===== config.mk =====
export PLATFORM = ihp-sg13g2
export DESIGN_NAME = pipeline_sequencer_flat
export DESIGN_NICKNAME = d
export VERILOG_FILES = /design/src/rtl/pipeline_sequencer_if.sv /design/src/rtl/pipeline_sequencer.sv /design/src/flat_wrapper.sv
export SDC_FILE = /design/constraint.sdc
export NUM_CORES = 1
export LEC_CHECK = 0
export BUFFER_PORTS_ARGS = -buffer_cell sg13g2_buf_2
export CAP_MARGIN = 25
export CORE_AREA = 20 20 83 86
export DETAILED_ROUTE_END_ITERATION = 12
export DIE_AREA = 0 0 103 106
export PLACE_DENSITY = 0.92
export RECOVER_POWER = 25
export SYNTH_ARGS = -nofsm -noshare
export SYNTH_HDL_FRONTEND = slang
export SYNTH_SLANG_ARGS = --single-unit

===== constraint.sdc =====
create_clock -name clk -period 0.95 [get_ports clk]
set_input_delay 0.19 -clock clk [delete_from_list [all_inputs] [get_ports clk]]
set_output_delay 0.19 -clock clk [all_outputs]
set_load 0.02 [all_outputs]

===== src/rtl/pipeline_sequencer_if.sv =====
// Handshake bundle between the hazard/branch logic and the pipeline sequencer.
// The master drives the requests; the slave (the sequencer) drives the strobes and status.
interface pipeline_sequencer_if #(
  parameter int NUM_STAGES = 5
);
  logic                  mode;
  logic                  run;
  logic                  stall_req;
  logic                  flush_req;
  logic                  pc_wren;
  logic [NUM_STAGES-2:0] stage_wren;
  logic [NUM_STAGES-1:0] stage_valid;
  logic                  ram_wren;
  logic                  reg_wren;
  logic                  mode_q;
  logic                  busy;
  logic [31:0]           retired_count;
  logic [31:0]           stall_count;

  modport master (
    output mode, run, stall_req, flush_req,
    input  pc_wren, stage_wren, stage_valid, ram_wren, reg_wren,
           mode_q, busy, retired_count, stall_count
  );

  modport slave (
    input  mode, run, stall_req, flush_req,
    output pc_wren, stage_wren, stage_valid, ram_wren, reg_wren,
           mode_q, busy, retired_count, stall_count
  );
endinterface


===== src/rtl/pipeline_sequencer.sv =====
// Stage sequencer generating PC, pipeline-register, RAM and register-file write enables.
// Optional retirement/stall counters are built only when PIPELINE_SEQUENCER_PERF_EN is defined.
module pipeline_sequencer #(
  parameter int NUM_STAGES  = 5,
  parameter int RAM_STAGE   = 3,
  parameter int STALL_STAGE = 2,
  parameter int FLUSH_DEPTH = 3
) (
  input logic                clk,
  input logic                reset_n,
  pipeline_sequencer_if.slave bus
);
  localparam int TOK_W = (NUM_STAGES > 2) ? $clog2(NUM_STAGES) : 1;
  localparam logic [TOK_W-1:0] TOK_LAST = TOK_W'(NUM_STAGES - 1);

  logic [NUM_STAGES-1:1] v;
  logic [TOK_W-1:0]      tok;
  logic                  act;
  logic                  mode_q;

  logic [NUM_STAGES-1:0] chain;
  logic                  stall_app;
  logic                  pc_wren;
  logic [NUM_STAGES-2:0] stage_wren;
  logic [NUM_STAGES-1:0] stage_valid;
  logic                  ram_wren;
  logic                  reg_wren;
  logic                  busy;

  // A flush overrides a simultaneous stall; neither applies in sequential mode.
  assign stall_app = mode_q & bus.stall_req & ~bus.flush_req;
  assign chain     = {v, bus.run};
  assign busy      = |stage_valid;

  always_comb begin
    pc_wren     = 1'b0;
    stage_wren  = '0;
    stage_valid = '0;
    ram_wren    = 1'b0;
    reg_wren    = 1'b0;
    if (mode_q) begin
      stage_valid = chain;
      pc_wren     = bus.flush_req | (bus.run & ~bus.stall_req);
      stage_wren  = '1;
      if (stall_app) begin
        for (int i = 0; i < NUM_STAGES - 1; i++)
          if (i < STALL_STAGE - 1) stage_wren[i] = 1'b0;
      end
      ram_wren = v[RAM_STAGE];
      reg_wren = v[NUM_STAGES-1];
    end else if (act) begin
      for (int i = 0; i < NUM_STAGES; i++)
        if (tok == TOK_W'(i)) stage_valid[i] = 1'b1;
      for (int i = 0; i < NUM_STAGES - 1; i++)
        if (tok == TOK_W'(i)) stage_wren[i] = 1'b1;
      ram_wren = (tok == TOK_W'(RAM_STAGE));
      reg_wren = (tok == TOK_LAST);
      pc_wren  = (tok == TOK_LAST);
    end
  end

  always_ff @(posedge clk or negedge reset_n) begin
    if (!reset_n) begin
      v      <= '0;
      tok    <= '0;
      act    <= 1'b0;
      mode_q <= 1'b0;
    end else begin
      // Mode only changes once both the pipeline and the sequential token are idle.
      if (!busy && !act) mode_q <= bus.mode;
      if (!mode_q) begin
        if (act) begin
          if (tok == TOK_LAST) begin
            tok <= '0;
            act <= bus.run;
          end else begin
            tok <= tok + 1'b1;
          end
        end else if (bus.run && !bus.mode) begin
          act <= 1'b1;
          tok <= '0;
        end
      end else begin
        for (int i = 1; i < NUM_STAGES; i++) begin
          if (bus.flush_req && i < FLUSH_DEPTH)
            v[i] <= 1'b0;
          else if (stall_app && i < STALL_STAGE)
            v[i] <= v[i];
          else if (stall_app && i == STALL_STAGE)
            v[i] <= 1'b0;
          else
            v[i] <= chain[i-1];
        end
      end
    end
  end

`ifdef PIPELINE_SEQUENCER_PERF_EN
  logic [31:0] retired_cnt;
  logic [31:0] stall_cnt;

  always_ff @(posedge clk or negedge reset_n) begin
    if (!reset_n) begin
      retired_cnt <= '0;
      stall_cnt   <= '0;
    end else begin
      if (reg_wren)  retired_cnt <= retired_cnt + 32'd1;
      if (stall_app) stall_cnt   <= stall_cnt + 32'd1;
    end
  end

  assign bus.retired_count = retired_cnt;
  assign bus.stall_count   = stall_cnt;
`else
  assign bus.retired_count = '0;
  assign bus.stall_count   = '0;
`endif

  assign bus.pc_wren     = pc_wren;
  assign bus.stage_wren  = stage_wren;
  assign bus.stage_valid = stage_valid;
  assign bus.ram_wren    = ram_wren;
  assign bus.reg_wren    = reg_wren;
  assign bus.mode_q      = mode_q;
  assign bus.busy        = busy;
endmodule


===== src/flat_wrapper.sv =====
// flat-port wrapper written by rule: the top's interface ports become plain ports
module pipeline_sequencer_flat 
#(
  parameter int NUM_STAGES  = 5,
  parameter int RAM_STAGE   = 3,
  parameter int STALL_STAGE = 2,
  parameter int FLUSH_DEPTH = 3
)
  (clk, reset_n, bus_mode, bus_run, bus_stall_req, bus_flush_req, bus_pc_wren, bus_stage_wren, bus_stage_valid, bus_ram_wren, bus_reg_wren, bus_mode_q, bus_busy, bus_retired_count, bus_stall_count);
  pipeline_sequencer_if #(.NUM_STAGES(NUM_STAGES)) bus_i ();
  input logic clk;
  input logic reset_n;
  input wire logic [$bits(bus_i.mode)-1:0] bus_mode;
  input wire logic [$bits(bus_i.run)-1:0] bus_run;
  input wire logic [$bits(bus_i.stall_req)-1:0] bus_stall_req;
  input wire logic [$bits(bus_i.flush_req)-1:0] bus_flush_req;
  output wire logic [$bits(bus_i.pc_wren)-1:0] bus_pc_wren;
  output wire logic [$bits(bus_i.stage_wren)-1:0] bus_stage_wren;
  output wire logic [$bits(bus_i.stage_valid)-1:0] bus_stage_valid;
  output wire logic [$bits(bus_i.ram_wren)-1:0] bus_ram_wren;
  output wire logic [$bits(bus_i.reg_wren)-1:0] bus_reg_wren;
  output wire logic [$bits(bus_i.mode_q)-1:0] bus_mode_q;
  output wire logic [$bits(bus_i.busy)-1:0] bus_busy;
  output wire logic [$bits(bus_i.retired_count)-1:0] bus_retired_count;
  output wire logic [$bits(bus_i.stall_count)-1:0] bus_stall_count;
  assign bus_i.mode = bus_mode;
  assign bus_i.run = bus_run;
  assign bus_i.stall_req = bus_stall_req;
  assign bus_i.flush_req = bus_flush_req;
  assign bus_pc_wren = bus_i.pc_wren;
  assign bus_stage_wren = bus_i.stage_wren;
  assign bus_stage_valid = bus_i.stage_valid;
  assign bus_ram_wren = bus_i.ram_wren;
  assign bus_reg_wren = bus_i.reg_wren;
  assign bus_mode_q = bus_i.mode_q;
  assign bus_busy = bus_i.busy;
  assign bus_retired_count = bus_i.retired_count;
  assign bus_stall_count = bus_i.stall_count;
  pipeline_sequencer #(.NUM_STAGES(NUM_STAGES), .RAM_STAGE(RAM_STAGE), .STALL_STAGE(STALL_STAGE), .FLUSH_DEPTH(FLUSH_DEPTH)) u_core (.clk(clk), .reset_n(reset_n), .bus(bus_i));
endmodule

## Yosys cells after proc, flatten, opt, wreduce, memory -nomap -nowiden

Cells that the tools add are included.

- Bitwise operators: 7
- $add $sub $neg: 1
- Reductions and logical operators: 10
- Multiplexer cells: 25
- Equal/unequal tests: 5

Operators with widths:

| cell | count |
|---|---|
| two-way mux 1 bit | 18 |
| two-way mux 5 bit | 2 |
| two-way mux 3 bit | 3 |
| two-way mux 4 bit | 2 |
| == test 3 x 2 -> 1 bit, second input constant | 2 |
| OR reduction 5 bit | 1 |
| AND reduction 2 bit | 2 |
| adder 3 x 1 -> 3 bit, second input constant | 1 |
| bitwise AND 1 bit | 3 |
| == test 3 x 1 -> 1 bit, second input constant | 1 |
| == test 3 bit, second input constant | 1 |
| zero test 1 bit | 3 |
| zero test 3 bit | 1 |
| inverter 1 bit | 3 |
| logical AND 1 bit | 2 |
| inequality test 2 bit, second input constant | 1 |
| nonzero test 2 bit | 1 |
| bitwise OR 1 bit | 1 |

- Input bits: 6
- Output and inout bits: 78
- Logic and storage cells: 53
- Register bits after elaboration: 9

## Logic depth before layout (Yosys ltp)

Gate-level depths: netlist of the first run.

- Depth after elaboration: 7
- Gate-level depth with buffers: 5
- Gate-level depth less buffers: 4

## Worst setup path before layout of the first run

Ideal clock, no wire load.

- Path type: register to output
- From: register u_core.mode_q, in the netlist u_core.bus.mode_q
- To: output port bus_stage_valid[4]
- Cell stages (with the launch flop): 5
- Path slack: -0.117 ns
- Data arrival time: 0.877 ns
- Buffers on the path: 3
- Required time: 0.760 ns
- Cell sequence: dfrbpq_1 buf_2 buf_2 o21ai_1 buf_1

- Cells in the longest elaborated chain, start to end: 1

Ends and longest elaborated chain:

| element | line | text |
|---|---|---|
| start, declared | pipeline_sequencer.sv:19 | `logic mode_q;` |
| start signal, assigned | pipeline_sequencer.sv:70 | `if (!busy && !act) mode_q <= bus.mode;` |
| two-way mux 5 bit | pipeline_sequencer.sv:41 | `if (mode_q) begin` |
| end, declared | flat_wrapper.sv:19 | `output wire logic [$bits(bus_i.stage_valid)-1:0] bus_stage_valid;` |

Every way passes these cells.

## Worst setup path in the final report of the first run

- From: register u_core.tok[2]
- To: output port bus_ram_wren

- Cells in the longest elaborated chain, start to end: 3

Ends and longest elaborated chain:

| element | line | text |
|---|---|---|
| start, declared | pipeline_sequencer.sv:17 | `logic [TOK_W-1:0] tok;` |
| start signal, assigned | pipeline_sequencer.sv:77 | `tok <= tok + 1'b1;` |
| == test 3 x 2 -> 1 bit | pipeline_sequencer.sv:56 | `ram_wren = (tok == TOK_W'(RAM_STAGE));` |
| two-way mux 1 bit | pipeline_sequencer.sv:51 | `end else if (act) begin` |
| two-way mux 1 bit | pipeline_sequencer.sv:41 |  |
| end, declared | flat_wrapper.sv:20 | `output wire logic [$bits(bus_i.ram_wren)-1:0] bus_ram_wren;` |

Every way passes these cells.

==> results of run 1 <==
state kept, by name (all words and copies together) (netlist names):
| name | count |
|---|---|
| u_core.tok | 3 |
| u_core.bus.mode_q | 1 |
| u_core.v | 4 |
| u_core.act | 1 |
critical path, stage by stage (launching register included):
cell      delay, ns
dfrbpq_2       0.22
inv_8          0.03
nand3_1        0.14
or3_1          0.20
nand2_2        0.07
buf_8          0.09
stage by stage:
step                hold WS (ns)  total power [µW]  TNS [ns]  setup slack, ns  utilization, %
floorplan                 0.2713              1266  -0.08460         -0.08460               -
global placement          0.3047              1389         0          0.04247           47.45
detailed placement        0.3105              1403         0          0.02632           47.45
CTS                       0.1918              1659   -0.8851         -0.09677           52.02
global route              0.1943              1888    -1.900          -0.1708           54.37
finish                    0.1899              1783    -1.282          -0.1337           54.37
area by class of cell:
| cell class | count | area [µm²] | share of cell area (%) |
|---|---|---|---|
| Clock buffer | 3 | 27.22 | 1.326 |
| Clock inverter | 1 | 5.443 | 0.2653 |
| Inverter | 6 | 48.99 | 2.387 |
| Multi-Input combinational cell | 55 | 567.9 | 27.67 |
| Sequential cell | 9 | 453.6 | 22.10 |
| Tie cell | 64 | 464.5 | 22.63 |
| Timing Repair Buffer | 51 | 484.4 | 23.61 |
routing by layer:
metal	GRT usage (%)	vias to the layer above
Metal1	-	431
Metal2	13.47	336
Metal3	8.986	24
Metal4	0	0
Metal5	0	-
logic make-up after synthesis:
kind of cell           share of synthesized area, %
buffers and inverters                         36.53
other                                        0.4684
DFF                                           28.46
muxes                                         2.342
AOI/OAI and AO/OA                             12.76
and+or+nand+nor                               19.44
worst max-delay path by stage:
stage | cells after the start | end | start
global route | 4 | bus_busy | u_core.v[2]$_DFFE_PN0P_
detailed placement | 4 | bus_stage_wren[0] | u_core.act$_DFFE_PN0N_
floorplan | 5 | bus_stage_valid[4] | u_core.tok[2]$_DFFE_PN0P_
finish | 5 | bus_ram_wren | u_core.tok[2]$_DFFE_PN0P_
CTS | 5 | bus_reg_wren | u_core.tok[2]$_DFFE_PN0P_
global placement | 5 | bus_busy | bus_run
synth_stat cells:
| cell type | instances |
|---|---|
| nand3_1 | 1 |
| nand4_1 | 2 |
| mux2_1 | 2 |
| inv_8 | 1 |
| buf_1 | 66 |
| inv_1 | 5 |
| a21o_1 | 4 |
| nor4_1 | 2 |
| nor2_1 | 5 |
| buf_8 | 1 |
| dfrbpq_1 | 9 |
| or3_1 | 2 |
| a22oi_1 | 1 |
| nand2_1 | 12 |
| or4_1 | 2 |
| nor3_2 | 1 |
| buf_2 | 2 |
| o21ai_1 | 12 |
| nor3_1 | 2 |
| nand2b_1 | 2 |
| nor2b_1 | 2 |
| tielo | 1 |
| a21oi_1 | 3 |
report_power, final:
group          switching [µW]  internal (µW)
combinational             521            366
clock                    84.0           66.0
sequential               96.9            650
total                     702           1080
timing repair:
action                     in CTS  in global routing
gates resized for setup        12                  8
hold endpoints to repair        0                  0
cloned                          0                  0
setup buffers                  11                  6
pin swaps                       7                  4
setup endpoints to repair      13                 14
==> results.cfg, run 1 <==
[routing]
avgRoutedWirePerCell_um = 23.74
wl_metal3_mm = 2.018
ant_nets = 0
drcViolationCount = 0
drt-initial-drc-count = 84
vias = 791
drtPass1Iterations = 4
via_per_inst = 4.185
wl_metal2_mm = 2.357
drt-total-wl_mm = 4.486
routed.top_layer = Metal4
wl_metal4_um = 110

[global_routing]
grt_max_degree = 9
grt_pass1_vias = 822
grt_pass1_wl_mm = 6.206
antenna_found_initial = 0
grt.total_usage_pct = 5.452
grt.overflow.total = 0

[sta]
skew_ns = 0.009312
rsz0062_at_grt = true
worst_pin_slew_ns = 0.1622
hold_viol = 0
drv_fanout = 0
fin_crit_ns = 1.084
max_slew_margin_pct = 93.53
layout_setup_ws_ns = -0.1337
setup_viol = 13
fin_crit_sh_pct = 114.1
final_max_slew_viol_count = 0
max_clock_freq_mhz = 922.7

[floorplan]
num_rows = 16
fp.dieArea_mm2 = 0.01092
tapCellCount = 0
core_mm2 = 0.003774
floorplan.initialDensity_pct = 41.06
ios = 84
die_h_um = 106
die_x_um = 103

[clock_network]
cts_tree = built
clockBufferDepth = 2
clk_pin_slew_ns = 0.06
cts.sinks = 9
cts_hold_buf = 0
cts-buffers-inserted = 3
clk_latency_ns = 0.16
cts_root_buffer = buf_2
htree_levels = 1

[min_path]
hold_depth = 2
min-delay-start = bus_flush_req
hold-path-endpoint = u_core.v[1]$_DFFE_PN0P_
hold_class = in2reg

[layout]
nNetsFinal = 196
n_antenna_cell = 0
fillCellCount = 236
layout_commonest_cell = tielo
layout_common_cells = 64 x tielo, 28 x buf_1, 21 x buf_2
post_route_cells_drive_above_1_share_pct = 22.75
fin_cells = 189
post-route-cell-area_mm2 = 0.002052
syn2layout_area_growth_pct = 32.44

[setup_path]
r2r_start = u_core.v[2]$_DFFE_PN0P_
startpoint_type = register
path_max_fanout = 5
reg2reg_to = u_core.bus.mode_q$_DFFE_PN0P_
worstSetupPathType = reg2out
reg2reg_depth = 5
cp.arrival_ns = 0.89
cp.required_ns = 0.76
r2r_slack_ns = 0.09
end_kind = output port

[outcome]
run_status = finished, violations left
violations = setup timing

[yosys]
ys_types = 23
synth_top_area_share_pct = 30.91
ys_warn_count = 1
synth_top_area_cell = buf_1
ys_ff_latch = 9
syn_inst = 140
yosysSeqAreaShare_pct = 28.46
synth.area.top_cells = buf_1 31%, dfrbpq_1 28%, o21ai_1 7.0%
avgSynthCellArea_um2 = 11.07
synth_area_mm2 = 0.001549

[placed_design]
placed_cell_area_mm2 = 0.001791
placedCellCount = 168
routabilityCongestion = 0.5954
dp_hpwl_mm = 3.511
port_buffers = 19

[run]
maxCapViolCount = 0

[power_and_ir_drop]
ir_worst_vdd_mv = 10.24
power_density_mw_per_mm2 = 869.0
p_leak_uw = 0.1133
No activity file was read; power rests on OpenSTA's default activity.
==> run 2: changes to the inputs <==
--- a/config.mk
+++ b/config.mk
@@ -12,6 +12,7 @@
 export DIE_AREA = 0 0 103 106
 export PLACE_DENSITY = 0.92
 export RECOVER_POWER = 25
+export SKIP_CTS_REPAIR_TIMING = 1
 export SYNTH_ARGS = -nofsm -noshare
 export SYNTH_HDL_FRONTEND = slang
 export SYNTH_SLANG_ARGS = --single-unit
==> results.cfg, run 2 (synthesized netlist as in run 1, its figures left out) <==
[floorplan]
tapCellCount = 0
core_mm2 = 0.003774
die_h_um = 106
num_rows = 16
ios = 84
floorplan.initialDensity_pct = 41.06
fp.dieArea_mm2 = 0.01092
die_x_um = 103

[clock_network]
cts_tree = built
clk_latency_ns = 0.16
cts-buffers-inserted = 3
cts.sinks = 9
cts_root_buffer = buf_2
clk_pin_slew_ns = 0.06
clockBufferDepth = 2
htree_levels = 1

[sta]
setup_viol = 14
drv_fanout = 0
rsz0062_at_grt = true
whs_ns = 0.1960
hold_viol = 0
layout_setup_ws_ns = -0.1393
skew_ns = 0.007239
fin_crit_sh_pct = 114.7
worst_pin_slew_ns = 0.1713
max_slew_margin_pct = 93.17
final_max_slew_viol_count = 0
fin_crit_ns = 1.089
max_clock_freq_mhz = 918.1

[setup_path]
cp.arrival_ns = 0.90
path_buf_inv = 2
cp.required_ns = 0.76
cp_slowest_cell = dfrbpq_2
crit_start = u_core.tok[2]$_DFFE_PN0P_
cp_slowest_stage_delay_ns = 0.22
worstSetupPathType = reg2out
cp_top_family = simple AND/OR/NAND/NOR gates
reg2reg_depth = 11
r2r_start = u_core.v[3]$_DFFE_PN0P_
reg2reg_to = u_core.v[3]$_DFFE_PN0P_
startpoint_type = register
cp_cell_sequence = inv_8 -> nand3_1 -> or3_1 -> nand2_2 -> buf_8
end_kind = output port
path_max_fanout = 5
r2r_slack_ns = -0.12

[layout]
largest-register = u_core.v
multiInputGateArea_um2 = 564.3
top_regs = u_core.v x4, u_core.tok x3
layout_common_cells = 64 x tielo, 34 x buf_1, 21 x buf_2
largest_reg_flops = 4
regArea_um2 = 453.6
layout_commonest_cell = tielo
fillCellCount = 225
n_antenna_cell = 0
post_route_cells_drive_above_1_share_pct = 21.54
final_util_pct = 55.19
fin_cells = 195
nNetsFinal = 202
post-route-cell-area_mm2 = 0.002083
syn2layout_area_growth_pct = 34.43

[placed_design]
port_buffers = 19
routabilityCongestion = 0.5954
placedCellCount = 168
placed_cell_area_mm2 = 0.001791
dp_hpwl_mm = 3.511

[min_path]
hold-path-endpoint = u_core.v[1]$_DFFE_PN0P_
min-delay-start = bus_flush_req
hold_class = in2reg
hold_depth = 2

[routing]
drt-total-wl_mm = 4.475
wl_metal3_mm = 2.015
routed.top_layer = Metal4
vias = 816
via_per_inst = 4.185
avgRoutedWirePerCell_um = 22.95
ant_nets = 0
drcViolationCount = 0
wl_metal2_mm = 2.267
wl_metal4_um = 192
drt-initial-drc-count = 85
drtPass1Iterations = 4

[global_routing]
grt_pass1_vias = 763
grt_max_degree = 9
grt.total_usage_pct = 4.942
grt_pass1_wl_mm = 5.601
grt.overflow.total = 0
antenna_found_initial = 0

[power_and_ir_drop]
ir_worst_vdd_mv = 9.750
p_leak_uw = 0.1132
power_density_mw_per_mm2 = 839.6

[outcome]
run_status = finished, violations left
violations = setup timing

[run]
maxCapViolCount = 0
## run 2: cell types whose count changed in the layout (fill, tap and decap cells not counted), sizes merged
cell / delta
buf: +6
## run 2: layer usage
| layer | global-route usage, % | up-vias |
|---|---|---|
| Metal5 | 0 | - |
| Metal4 | 0 | 0 |
| Metal3 | 8.525 | 34 |
| Metal2 | 11.68 | 341 |
| Metal1 | - | 441 |
## run 2: final cells by class
type | instances | area share, %
flip-flops and latches | 9 | 21.78
tie cells | 64 | 22.30
repair buffers | 57 | 24.91
clock inverters | 1 | 0.2613
multi-input cells | 55 | 27.09
clock buffers | 3 | 1.307
inverters | 6 | 2.352
## run 2: worst max path at each step
stage / endpoint / slack [ns] / depth (start not counted)
final: bus_ram_wren / -0.14 / 5
after global routing: u_core.v[3]$_DFFE_PN0P_ / -0.21 / 11
after CTS: bus_reg_wren / -0.17 / 4
after detailed placement: bus_stage_wren[0] / 0.03 / 4
after global placement: bus_busy / 0.04 / 5
after floorplan: bus_stage_valid[4] / -0.08 / 5
## run 2: stage by stage
| stage | setup TNS (ns) | power, µW | setup WS [ns] |
|---|---|---|---|
| 6_report | -1.375 | 1749 | -0.1393 |
| 3_5_place_dp | 0 | 1403 | 0.02632 |
| 4_1_cts | -1.668 | 1548 | -0.1690 |
| 2_1_floorplan | -0.08460 | 1266 | -0.08460 |
| 5_1_grt | -2.195 | 1857 | -0.2143 |
| 3_3_place_gp | 0 | 1389 | 0.04247 |
## run 2: worst register-to-register path, stage delays in order (launching register included)
cell and delay, ns:
dfrbpq_2 0.21, buf_1 0.07, buf_1 0.06, buf_1 0.06, buf_1 0.06, buf_1 0.07, buf_1 0.08, buf_1 0.06
buf_1 0.06, buf_1 0.08, buf_1 0.07, mux2_1 0.08
## run 2: report_power, final
group          switching [µW]  internal, µW
logic                     492           353
registers                 107           650
clock network            81.4          65.9
